## config.mk

```make
export PLATFORM = ihp-sg13g2
export DESIGN_NAME = tree_loader
export DESIGN_NICKNAME = d
export VERILOG_FILES = /design/src/rtl/tree_pkg.sv /design/src/rtl/tree_loader.sv
export SDC_FILE = /design/constraint.sdc
export NUM_CORES = 1
export LEC_CHECK = 0
export ABC_AREA = 1
export BUFFER_PORTS_ARGS = -buffer_cell sg13g2_buf_2
export CAP_MARGIN = 20
export CELL_PAD_IN_SITES_DETAIL_PLACEMENT = 1
export CELL_PAD_IN_SITES_GLOBAL_PLACEMENT = 2
export CORE_AREA = 20 20 146 149
export DETAILED_ROUTE_END_ITERATION = 10
export DIE_AREA = 0 0 166 169
export PLACE_DENSITY_LB_ADDON = 0.2
export REMOVE_ABC_BUFFERS = 1
export SYNTH_ARGS = -nofsm -noshare
export SYNTH_HDL_FRONTEND = slang
export SYNTH_SLANG_ARGS = --single-unit
```

## constraint.sdc

```tcl
create_clock -name clk -period 1 [get_ports clk]
set_clock_uncertainty 0.05 [all_clocks]
set_input_delay 0.1 -clock clk [delete_from_list [all_inputs] [get_ports clk]]
set_output_delay 0.1 -clock clk [all_outputs]
set_load 0.02 [all_outputs]
```

## src/rtl/tree_pkg.sv

```systemverilog
// Shared definitions for the tree memory loader: FSM encoding and
// derivation of the node-word count from the address width.
package tree_pkg;

    typedef logic [1:0] state_t;

    localparam state_t ST_IDLE   = 2'd0;
    localparam state_t ST_LOAD   = 2'd1;
    localparam state_t ST_VERIFY = 2'd2;
    localparam state_t ST_DONE   = 2'd3;

    function automatic int unsigned tree_depth(input int unsigned level);
        return 32'd1 << level;
    endfunction

endpackage

```

## src/rtl/tree_loader.sv

```systemverilog
// Streams DEPTH node words into the tree memory write port, then reads the
// memory back and compares an XOR checksum of the readback with the load.
//
// state  | meaning
// IDLE   | waiting for start after reset
// LOAD   | accepting node words, one write per beat
// VERIFY | sweeping the read port, folding readback into the checksum
// DONE   | result held on pass, waiting for the next start
module tree_loader
    import tree_pkg::*;
#(
    parameter int LEVEL      = 4,
    parameter int DATA_WIDTH = 16
) (
    input  logic                  clk,
    input  logic                  rst,
    input  logic                  start,
    input  logic                  in_valid,
    input  logic [DATA_WIDTH-1:0] in_data,
    output logic                  in_ready,
    output logic                  bram_wen,
    output logic [LEVEL-1:0]      bram_addrW,
    output logic [DATA_WIDTH-1:0] bram_din,
    output logic [LEVEL-1:0]      bram_addrR,
    input  logic [DATA_WIDTH-1:0] bram_dout,
    output logic                  busy,
    output logic                  done,
    output logic                  pass
);

    localparam int unsigned      DEPTH       = tree_depth(LEVEL);
    localparam logic [LEVEL-1:0] LAST_ADDR   = '1;
    localparam logic [LEVEL:0]   VERIFY_LAST = (LEVEL+1)'(DEPTH);

    state_t                state;
    logic [LEVEL-1:0]      wr_cnt;
    logic [LEVEL:0]        vf_cnt;
    logic [DATA_WIDTH-1:0] ld_sum;
    logic [DATA_WIDTH-1:0] vf_sum;
    logic                  pass_r;
    logic                  beat;
    logic                  start_ok;

    assign in_ready = (state == ST_LOAD);
    assign beat     = in_ready & in_valid;
    assign start_ok = start & ((state == ST_IDLE) | (state == ST_DONE));

    assign bram_wen   = beat;
    assign bram_addrW = wr_cnt;
    assign bram_din   = beat ? in_data : '0;
    // vf_cnt[LEVEL] is only set on the final VERIFY cycle, after the last address
    assign bram_addrR = ((state == ST_VERIFY) && !vf_cnt[LEVEL]) ? vf_cnt[LEVEL-1:0] : '0;

    assign busy = (state == ST_LOAD) | (state == ST_VERIFY);
    assign done = (state == ST_DONE);
    assign pass = pass_r;

    always_ff @(posedge clk or negedge rst) begin
        if (!rst) begin
            state  <= ST_IDLE;
            wr_cnt <= '0;
            vf_cnt <= '0;
            ld_sum <= '0;
            vf_sum <= '0;
            pass_r <= 1'b0;
        end else begin
            case (state)
                ST_IDLE, ST_DONE: begin
                    if (start_ok) begin
                        state  <= ST_LOAD;
                        wr_cnt <= '0;
                        vf_cnt <= '0;
                        ld_sum <= '0;
                        vf_sum <= '0;
                        pass_r <= 1'b0;
                    end
                end
                ST_LOAD: begin
                    if (beat) begin
                        ld_sum <= ld_sum ^ in_data;
                        wr_cnt <= wr_cnt + 1'b1;
                        if (wr_cnt == LAST_ADDR) begin
                            state  <= ST_VERIFY;
                            vf_cnt <= '0;
                        end
                    end
                end
                ST_VERIFY: begin
                    vf_cnt <= vf_cnt + 1'b1;
                    // read data lags its address by one cycle, so cycle 0 has nothing to fold
                    if (vf_cnt != '0) begin
                        vf_sum <= vf_sum ^ bram_dout;
                    end
                    if (vf_cnt == VERIFY_LAST) begin
                        state  <= ST_DONE;
                        pass_r <= ((vf_sum ^ bram_dout) == ld_sum);
                    end
                end
                default: state <= ST_IDLE;
            endcase
        end
    end

endmodule

```

==> key figures, run 1 <==
Timing
  – Setup ws final: -174 ps
  – Setup TNS: -7790 ps
  – Tcrit/Tclk final: 1.17
  – Final slew viol count: 0
  – RSZ-0062 raised after global routing: true
  – Highest clock rate: 852 MHz
  – Setup violators final: 66
  – Final min period: 1170 ps
  – Slew headroom: 0.901
  – Pins over their fanout limit: 0
  – Final Hold Fails: 0
  – Worst-margin pin slew: 249 ps

Power and ir drop
  – Max VDD drop: 0.0290 V
  – Power per Cell Area: 1250 nW/um^2
  – LEAKAGE: 0.554 uW
  – Final Power: 8740 uW

Finish
  – Final Cell Area: 7010 sq um
  – Share of cells above drive strength 1: 0.345
  – Fin nets: 530
  – Final core occ: 0.447
  – P&R area growth vs syn: 51.7%
  – N_diodes: 0

Floorplan
  – TAP cells: 0
  – Core Area: 15,700 sq um
  – Die Wd: 166 microns
  – Number of I/O pins: 65
  – Starting Density: 0.295
  – Die height: 169 microns
  – Die Footprint: 28,100 sq um
  – Site Rows: 33

Place
  – Cell area after placement: 5640 sq um
  – IO buf count: 64
  – Placer Congestion: 0.524
  – HPWL Detailed: 8540 microns
  – Post-place setup slack: -100 ps

Setup path
  – Crit path DAT: 1230 ps
  – Max stage delay on crit path: 200 ps
  – Flop-to-flop setup slack: -170 ps
  – Crit. End Element: register
  – Critical Path RT: 1050 ps
  – Reg2reg start: state[0]
  – Crit path launch type: register
  – CP bufs+invs: 4
  – Cells along the critical path: inv_4 -> buf_8 -> nand2_2 -> a21oi_2 -> nor2b_2 -> buf_8 -> buf_8 -> nand3b_1 -> o21ai_1
  – Worst path most repeated cell: buf_8
  – Cells on worst reg2reg path: 9
  – Reg2reg end: vf_sum[4]
  – CP max FO: 8
  – Worst path slowest cell: dfrbpq_2
  – Family with the most delay on the worst path: simple AND/OR/NAND/NOR gates
  – Critical path endpoint: vf_sum[4]
  – CP Class: reg2reg
  – Crit. path cell count: 9
  – Crit. Startpoint: state[0]

Clock network
  – Clock insertion delay at the later pin of the skew report: 230 ps
  – Clock Tree Root: buf_4
  – CTS Sinks: 44
  – Worst-path clk slew: 50 ps
  – Longest Clk Path Bufs: 2
  – H-tree depth: 3
  – CTS buffer count: 9
  – CTS tree: built

GRT
  – Vias in the first global route: 2,685
  – First-pass GRT wire length: 17,800 microns
  – GR Overflow Total: 0
  – GR Util All Layers: 0.0561
  – Initial antenna violation count: 0
  – Largest net degree at the start of global routing: 9

Detailed routing
  – Antenna viol nets, final: 0
  – Vias: 2,497
  – DRC: 0
  – Vias per inst: 5.03
  – Detailed Routing Iterations Pass 1: 4
  – Drt wl/cell: 23.2 microns
  – Wirelength, routed: 11,500 microns
  – Initial DRC Count: 77

Synthesis
  – Netlist Area Pre-Place: 4620 sq um
  – Post-synth cell types: 25
  – Syn Inst Count: 330
  – Post-synthesis sequential area ratio: 0.466
  – Yosys reg bits: 44
  – Top FF cell, synth: dfrbpq_1
  – Synthesis Warnings: 1
  – Syn_area_per_cell: 14.0 sq um

Outcome
  – Status: complete, but fails checks
  – Failing checks: negative setup slack

Flow run
  – # Max-Cap Violations: 0

Min path
  – Hold Crit Class: in2async
metrics by stage:
stage | hold slack, ps | std cells
5_1_grt | 62.3 | 496
3_5_place_dp | 235 | 433
2_1_floorplan | 147 | 323
4_1_cts | 14.9 | 483
6_report | 77.0 | 496
3_3_place_gp | 232 | 433
layout make-up:
cell class | instances | area [sq um]
fill | 1114 | 8680
timing repair buffer | 160 | 2170
clock buffer | 9 | 131
multi-input combinational | 207 | 2060
clock inverter | 4 | 21.8
inverter | 72 | 461
sequential | 44 | 2160
state kept, by name (all words and copies together) (netlist names):
name        count
bram_addrW      4
ld_sum         16
pass            1
state           2
vf_cnt          5
vf_sum         16
per-layer routing:
layer   GRT usage  routed length, microns  vias up
Metal4          0                      52        0
Metal1          -                       -     1395
Metal2      0.140                    6440     1094
Metal5          0                       0        -
Metal3     0.0909                    5000        8
cell usage in the layout, fill, tap and decap left out:
master / Yosys / final
nor2_1: 14 / 10
dfrbpq_2: 0 / 2
inv_8: 0 / 2
buf_1: 1 / 63
nand3b_1: 9 / 9
xor2_1: 3 / 3
a21oi_1: 23 / 19
buf_8: 1 / 36
nor3_2: 0 / 2
xnor2_1: 21 / 21
inv_2: 3 / 18
nor2b_2: 1 / 3
nand3_1: 12 / 12
buf_2: 1 / 49
inv_4: 1 / 2
a21oi_2: 1 / 5
buf_4: 4 / 12
dlygate4sd3_1: 0 / 1
nand2_1: 54 / 43
buf_16: 0 / 8
dfrbpq_1: 44 / 42
nand2b_1: 1 / 1
a22oi_1: 1 / 1
nor2_2: 7 / 11
inv_1: 68 / 54
nand4_1: 3 / 3
nor2b_1: 6 / 4
nand2_2: 10 / 21
o21ai_1: 39 / 39
how the worst min path moves through the flow:
stage,startpoint,to,slack [ps],cells past startpoint
final,rst,ld_sum[0],80,1
after global routing,rst,ld_sum[0],60,1
after CTS,in_data[5],ld_sum[5],10,3
after detailed placement,vf_cnt[4],vf_cnt[4],230,2
after global placement,vf_cnt[4],vf_cnt[4],230,2
after floorplan,rst,bram_addrW[0],150,0
worst register-to-register path: stages, from the launching register on:
cell and delay [ps]:
dfrbpq_2 200, inv_4 30, buf_8 60, nand2_2 80, a21oi_2 100, nor2b_2 170
buf_8 120, buf_8 70, nand3b_1 100, o21ai_1 60
report_power, final:
group | switching, uW | internal [uW]
logic | 2070 | 2500
registers | 183 | 3220
clock network | 412 | 343
Yosys cell counts, types with 4 or more instances:
| cell type | instances | share of area |
|---|---|---|
| o21ai_1 | 39 | 0.077 |
| nor2b_1 | 6 | 0.012 |
| xnor2_1 | 21 | 0.066 |
| nor2_1 | 14 | 0.022 |
| nor2_2 | 7 | 0.016 |
| nand3b_1 | 9 | 0.025 |
| inv_1 | 68 | 0.080 |
| dfrbpq_1 | 44 | 0.47 |
| nand3_1 | 12 | 0.024 |
| buf_4 | 4 | 0.013 |
| a21oi_1 | 23 | 0.045 |
| nand2_2 | 10 | 0.024 |
| nand2_1 | 54 | 0.085 |
kinds of logic after synthesis:
group / Yosys count / share of synthesized area
AOI/OAI and AO/OA: 64 / 0.127
DFF: 44 / 0.466
buffers and inverters: 79 / 0.108
and+or+nand+nor: 119 / 0.223
xor gates and xnor gates: 24 / 0.0754
what timing repair did:
action,4_1_cts,5_1_grt
hold buffers,0,1
pin swaps,9,19
gates resized for setup,72,31
setup buffers,42,16
endpoints found under the setup margin,63,67
hold endpoints to repair,0,1
Note: power is estimated with default switching activity, not from simulation.
==> run 2, diff against run 1 <==
- ABC_AREA: 1 -> default
- CORE_AREA: 20 20 146 149 -> 20 20 142 145
- DIE_AREA: 0 0 166 169 -> 0 0 162 165
==> key figures, run 2 <==
Place
  – IO buf count: 64 (unchanged)
  – HPWL Detailed: 8610 microns (+0.78%)
  – Post-place setup slack: -138 ps (-37.9 ps)
  – Placer Congestion: 0.518 (-1.2%)
  – Cell area after placement: 5760 sq um (+2.1%)

Flow run
  – # Max-Cap Violations: 0 (unchanged)

Timing
  – Final slew viol count: 0 (unchanged)
  – Setup violators final: 56 (-15%)
  – Setup ws final: -160 ps (+14.1 ps)
  – Highest clock rate: 862 MHz (+1.2%)
  – Tcrit/Tclk final: 1.16 (-0.0141)
  – Slew headroom: 0.916 (+0.0155)
  – Worst-margin pin slew: 211 ps (-39.0 ps)
  – RSZ-0062 raised after global routing: true
  – Final Hold Fails: 0 (unchanged)
  – Final min period: 1160 ps (-14.1 ps)
  – Pins over their fanout limit: 0 (unchanged)

Outcome
  – Failing checks: negative setup slack
  – Status: complete, but fails checks

Synthesis
  – Syn_area_per_cell: 16.8 sq um (+20%)
  – Ranking of synthesized cells by area: dfrbpq_1 (46%), xnor2_1 (14%), and2_1 (4.3%)
  – Main combinational cell family by area after synthesis: simple AND/OR/NAND/NOR gates
  – Yosys reg bits: 44 (unchanged)
  – Mux contribution to synthesized area: 0.0310 (+0.0310)
  – Syn Inst Count: 278 (-16%)
  – Netlist Area Pre-Place: 4680 sq um (+1.3%)
  – Top FF cell, synth: dfrbpq_1
  – Post-synth cell types: 30 (+20%)
  – XOR/XNOR share of the synthesized area: 0.155 (+0.0796)
  – Count leader, synth: xnor2_1
  – Synthesis Warnings: 1 (unchanged)
  – Compound-gate portion of the synthesized area: 0.101 (-0.0261)
  – Simple-gate area share of the yosys netlist: 0.214 (-0.00836)
  – Post-synth top cells: xnor2_1 (45), dfrbpq_1 (44), nor2_1 (25)
  – Post-synthesis sequential area ratio: 0.460 (-0.00614)
  – Cell taking the most area after synthesis: dfrbpq_1
  – Post-synth top area share: 0.460 (-0.00614)

GRT
  – GR Util All Layers: 0.0580 (+0.00191)
  – Initial antenna violation count: 0 (unchanged)
  – First-pass GRT wire length: 17,100 microns (-3.7%)
  – Vias in the first global route: 2,612 (-2.7%)
  – GR Overflow Total: 0 (unchanged)
  – Largest net degree at the start of global routing: 9 (unchanged)

Floorplan
  – Die Wd: 162 microns (-2.4%)
  – Starting Density: 0.319 (+0.0242)
  – TAP cells: 0 (unchanged)
  – Core Area: 14,700 sq um (-6.4%)
  – Die Footprint: 26,700 sq um (-4.7%)
  – Die height: 165 microns (-2.4%)
  – Number of I/O pins: 65 (unchanged)
  – Site Rows: 32 (-3.0%)

Power and ir drop
  – Power per Cell Area: 1050 nW/um^2 (-16%)
  – Switch share: 0.280 (-0.0251)
  – Max VDD drop: 0.0103 V (-65%)
  – LEAKAGE: 0.504 uW (-9.0%)
  – Combinational power share: 0.424 (-0.100)
  – Switching power total: 1980 uW (-26%)
  – Sequential share of power: 0.467 (+0.077)
  – Clock power frac: 0.110 (+0.024)
  – Internal power: 5090 uW (-16%)

Setup path
  – Critical Path RT: 850 ps (-200 ps)
  – CP max FO: 5 (-3)
  – Cells along the critical path: buf_1 -> nand2b_2 -> buf_2 -> nor2_2 -> and2_1 -> buf_8
  – Crit path DAT: 1010 ps (-220 ps)
  – CP Class: reg2out
  – Max stage delay on crit path: 200 ps (about the same)
  – Worst path slowest cell: dfrbpq_2
  – Crit. End Element: output port
  – Crit path launch type: register

Finish
  – Most common cell after layout, fill and taps aside: buf_1
  – P&R area growth vs syn: 43.8%
  – N_diodes: 0 (unchanged)
  – Largest registers: ld_sum (16), vf_sum (16), vf_cnt (5)
  – # fillers: 1,035 (-7.1%)
  – Most frequent cells in the layout: buf_1 (72), buf_2 (60), xnor2_1 (45)
  – Share of cells above drive strength 1: 0.324 (-0.0203)
  – Final Cell Area: 6730 sq um (-3.9%)
  – Fin nets: 484 (-8.7%)

Detailed routing
  – Wirelength, routed: 11,300 microns (-1.8%)
  – Vias: 2,306 (-7.6%)
  – Vias per inst: 5.12 (+1.8%)
  – Antenna viol nets, final: 0 (unchanged)
  – Detailed Routing Iterations Pass 1: 4 (unchanged)
  – Initial DRC Count: 67 (-13%)
  – Drt wl/cell: 25.1 microns (+8.2%)
  – DRC: 0 (unchanged)

Clock network
  – Clock Tree Root: buf_4
  – CTS tree: built
  – Worst-path clk slew: 50 ps (about the same)
  – CTS buffer count: 9 (unchanged)
  – H-tree depth: 3 (unchanged)
  – Longest Clk Path Bufs: 2 (unchanged)
  – CTS Sinks: 44 (unchanged)
  – Clock insertion delay at the later pin of the skew report: 240 ps (about the same)

Min path
  – Hold Crit Class: in2reg
==> run 2: cell types whose count changed after synthesis, moves of 4 or more <==
cell      change
nand3_1       -4
nand2_1      -33
mux2_1        +8
nor2_2        -7
inv_1        -63
nand2b_1      +8
a21o_1        +8
nand2_2       -9
a21oi_1       -8
o21ai_1      -17
nor2_1       +11
and2_1       +22
nor2b_1       -4
xnor2_1      +24
==> run 2: layout make-up <==
| cell class | instances | area, sq um | share of cell area |
|---|---|---|---|
| multi-input combinational | 217 | 2440 | 0.362 |
| clock inverter | 4 | 21.8 | 0.00323 |
| inverter | 6 | 39.9 | 0.00593 |
| sequential | 44 | 2160 | 0.321 |
| timing repair buffer | 170 | 1940 | 0.288 |
| clock buffer | 9 | 131 | 0.0194 |
==> run 2: power by group through the flow <==
stage	clock network (uW)	registers, uW	logic (uW)
3_3_place_gp	0	3320	2310
5_1_grt	875	3340	3300
6_report	776	3300	3000
4_1_cts	811	3300	2900
3_5_place_dp	0	3330	2360
2_1_floorplan	0	3400	1270
==> run 2: layer usage <==
metal / routed length (microns) / global-route usage
Metal2: 6380 / 0.147
Metal3: 4880 / 0.0924
Metal4: 31 / 0
Metal5: 0 / 0
==> run 2: worst paths after layout <==
check                           depth (start not counted)            end           from  slack (ps)
worst max-delay path                                    6  bram_addrR[0]       state[1]        -160
worst min-delay path                                    3     vf_sum[13]  bram_dout[13]          60
worst max register to register                         10      ld_sum[4]       state[1]        -110
worst min register to register                          2           pass           pass         260
max in group asynchronous                               3      ld_sum[6]            rst         530
min in group asynchronous                               1      ld_sum[9]            rst          80
==> run 2: logic make-up (layout without fill, tap and decap cells) <==
kind of cell,Yosys count,count (layout)
xor gates and xnor gates,50,50
DFF,44,44
and+or+nand+nor,111,111
buffers and inverters,17,189
AOI/OAI and AO/OA,48,48
muxes,8,8
==> run 2: critical path, delay by kind of cell, from the launching register on <==
kind | cells | cell delay (ps)
DFF | 1 | 200
buffers and inverters | 3 | 260
and+or+nand+nor | 3 | 310
==> run 2: what timing repair did <==
| item | CTS | global route |
|---|---|---|
| endpoints found under the setup margin | 61 | 66 |
| hold buffers | 1 | 0 |
| hold endpoints to repair | 1 | 0 |
| setup buffers | 24 | 11 |
| pin swaps | 34 | 15 |
| resized for setup | 62 | 24 |
| gates cloned | 0 | 0 |
==> run 2: stage by stage <==
stage	cells	TNS, ps	utilization	total power, uW	hold slack, ps
4_1_cts	443	-5120	0.445	7020	51.8
3_3_place_gp	407	-1170	0.392	5640	240
2_1_floorplan	267	-10730	-	4670	130
3_5_place_dp	407	-2360	0.392	5690	250
6_report	450	-5160	0.458	7070	59.0
5_1_grt	450	-10390	0.458	7510	49.9
==> run 3, diff against run 2 <==
- CORE_AREA: 20 20 142 145 -> 20 20 141 144
- CTS_BUF_LIST: default -> sg13g2_buf_8
- DIE_AREA: 0 0 162 165 -> 0 0 161 164
==> key figures, run 3 (synthesis gave the netlist of run 2 again) <==
Floorplan
  – Die Footprint: 26,400 sq um (-1.2%)
  – Die height: 164 microns (-0.61%)
  – Die Wd: 161 microns (-0.62%)
  – TAP cells: 0 (unchanged)
  – Site Rows: 32 (unchanged)
  – Starting Density: 0.321 (+0.00254)
  – Core Area: 14,600 sq um (-0.79%)
  – Number of I/O pins: 65 (unchanged)

GRT
  – GR Overflow Total: 0 (unchanged)
  – Largest net degree at the start of global routing: 9 (unchanged)
  – First-pass GRT wire length: 17,400 microns (+1.2%)
  – Initial antenna violation count: 0 (unchanged)
  – Vias in the first global route: 2,623 (+0.42%)
  – GR Util All Layers: 0.0583 (+0.000255)

Clock network
  – H-tree depth: 3 (unchanged)
  – Clock insertion delay at the later pin of the skew report: 170 ps (-70 ps)
  – CTS Sinks: 44 (unchanged)
  – CTS tree: built
  – Clock Tree Root: buf_8
  – CTS buffer count: 9 (unchanged)
  – Worst-path clk slew: 30 ps (-20 ps)
  – Longest Clk Path Bufs: 2 (unchanged)

Power and ir drop
  – Switch share: 0.274 (-0.00631)
  – Max VDD drop: 0.0171 V (+67%)
  – LEAKAGE: 0.497 uW (-1.4%)
  – Sequential share of power: 0.448 (-0.019)
  – Clock power frac: 0.156 (+0.046)
  – Switching power total: 2020 uW (+2.0%)
  – Internal power: 5360 uW (+5.2%)
  – Power per Cell Area: 1070 nW/um^2 (+2.2%)
  – Combinational power share: 0.397 (-0.027)

Setup path
  – Worst path most repeated cell: buf_8
  – Max stage delay on crit path: 200 ps (about the same)
  – Cells along the critical path: nand2b_2 -> buf_8 -> nor2_2 -> and2_1 -> buf_8
  – Crit. Startpoint: state[0]
  – Crit path launch type: register
  – Critical Path RT: 850 ps (about the same)
  – Worst path slowest cell: dfrbpq_2
  – CP Class: reg2out
  – Reg2reg end: pass
  – Reg2reg start: state[1]
  – Critical path endpoint: bram_addrR[3]
  – Crit. End Element: output port
  – Flop-to-flop setup slack: -70 ps (+40 ps)
  – Cells on worst reg2reg path: 8 (-2)
  – Crit path DAT: 940 ps (-70 ps)
  – CP max FO: 5 (unchanged)

Finish
  – N_diodes: 0 (unchanged)
  – P&R area growth vs syn: 46.8%
  – # fillers: 1,009 (-2.5%)
  – Largest registers: ld_sum (16), vf_sum (16), vf_cnt (5)
  – Final core occ: 0.472 (+0.0135)
  – Area of the multi-input gates: 2480 sq um (+1.9%)
  – Reg area: 2160 sq um (-0.17%)
  – Most frequent cells in the layout: buf_2 (62), buf_1 (62), xnor2_1 (45)
  – Share of cells above drive strength 1: 0.366 (+0.0412)
  – Fin nets: 477 (-1.4%)

Timing
  – Setup TNS: -3010 ps (+2150 ps)
  – Setup violators final: 55 (-1.8%)
  – Worst-margin pin slew: 193 ps (-17.3 ps)
  – Tcrit/Tclk final: 1.09 (-0.0700)
  – Hold slack: 84.0 ps (+25.0 ps)
  – Final slew viol count: 0 (unchanged)
  – Setup ws final: -90.3 ps (+70.0 ps)
  – Final min period: 1090 ps (-70.0 ps)
  – RSZ-0062 raised after global routing: true
  – Final Hold Fails: 0 (unchanged)
  – Slew headroom: 0.923 (+0.00689)
  – Highest clock rate: 917 MHz (+6.4%)
  – Pins over their fanout limit: 0 (unchanged)

Detailed routing
  – Detailed Routing Iterations Pass 1: 4 (unchanged)
  – Wirelength, routed: 11,100 microns (-2.0%)
  – Antenna viol nets, final: 0 (unchanged)
  – Top routing layer in use: Metal4
  – Drt wl/cell: 25.0 microns (-0.49%)
  – Wire length on Metal2: 6230 microns (-2.2%)
  – Vias per inst: 5.14 (+0.35%)
  – Vias: 2,278 (-1.2%)
  – WL Metal4: 33 microns (+6.5%)
  – Initial DRC Count: 56 (-16%)
  – DRC: 0 (unchanged)
  – Metal3 Wirelength: 4790 microns (-1.8%)

Place
  – Placer Congestion: 0.529 (+2.1%)
  – HPWL Detailed: 8380 microns (-2.6%)
  – IO buf count: 64 (unchanged)

Outcome
  – Failing checks: negative setup slack
  – Status: complete, but fails checks

Min path
  – Hold Crit Class: in2reg

Flow run
  – # Max-Cap Violations: 0 (unchanged)
run 3: changes by cell type in the layout (fill, tap and decap cells not counted), sizes merged:
cell	previous run	this run
dlygate4sd3	1	0
buf	178	172
run 3: final cells by class:
cell class / instances / share of cell area
multi-input cells: 217 / 0.361
flip-flops and latches: 44 / 0.314
repair buffers: 163 / 0.283
clock buffers: 9 / 0.0309
inverters: 6 / 0.00712
clock inverters: 4 / 0.00317
run 3: critical path: cells and delay by family, from the launching register on:
family                 cells  cell delay [ps]
buffers and inverters      2              180
flip-flops                 1              200
AND/OR/NAND/NOR            3              390
run 3: worst min-delay path by stage:
stage	start	endpoint	slack, ps	cells after the start
4_1_cts	start	state[1]	80	2
3_5_place_dp	pass	pass	250	2
2_1_floorplan	start	state[1]	130	1
3_3_place_gp	pass	pass	250	2
5_1_grt	start	state[1]	80	2
6_report	start	state[1]	80	2
run 3: power by group through the flow:
stage / Sequential [uW] / Clock [uW] / Combinational, uW
finish: 3300 / 1150 / 2930
global placement: 3310 / 0 / 2260
global route: 3340 / 1240 / 3230
floorplan: 3400 / 0 / 1270
CTS: 3310 / 1170 / 2720
detailed placement: 3330 / 0 / 2300
run 3: what timing repair did:
item | 4_1_cts | 5_1_grt
endpoints found under the setup margin | 59 | 66
resized for setup | 58 | 46
hold buffers | 0 | 0
pin swaps | 30 | 16
setup buffers | 29 | 9
run 3: per-layer routing:
| metal | up-vias | GRT usage |
|---|---|---|
| Metal1 | 1295 | - |
| Metal5 | - | 0 |
| Metal4 | 0 | 0 |
| Metal2 | 977 | 0.144 |
| Metal3 | 6 | 0.0950 |
run 3: stage by stage:
step	power (uW)	instance area [sq um]	cells	worst slack [ps]
2_1_floorplan	4670	4540	267	-391
3_3_place_gp	5570	5740	399	-111
3_5_place_dp	5630	5740	399	-146
4_1_cts	7200	6560	440	-111
5_1_grt	7820	6880	443	-167
6_report	7380	6880	443	-90.3
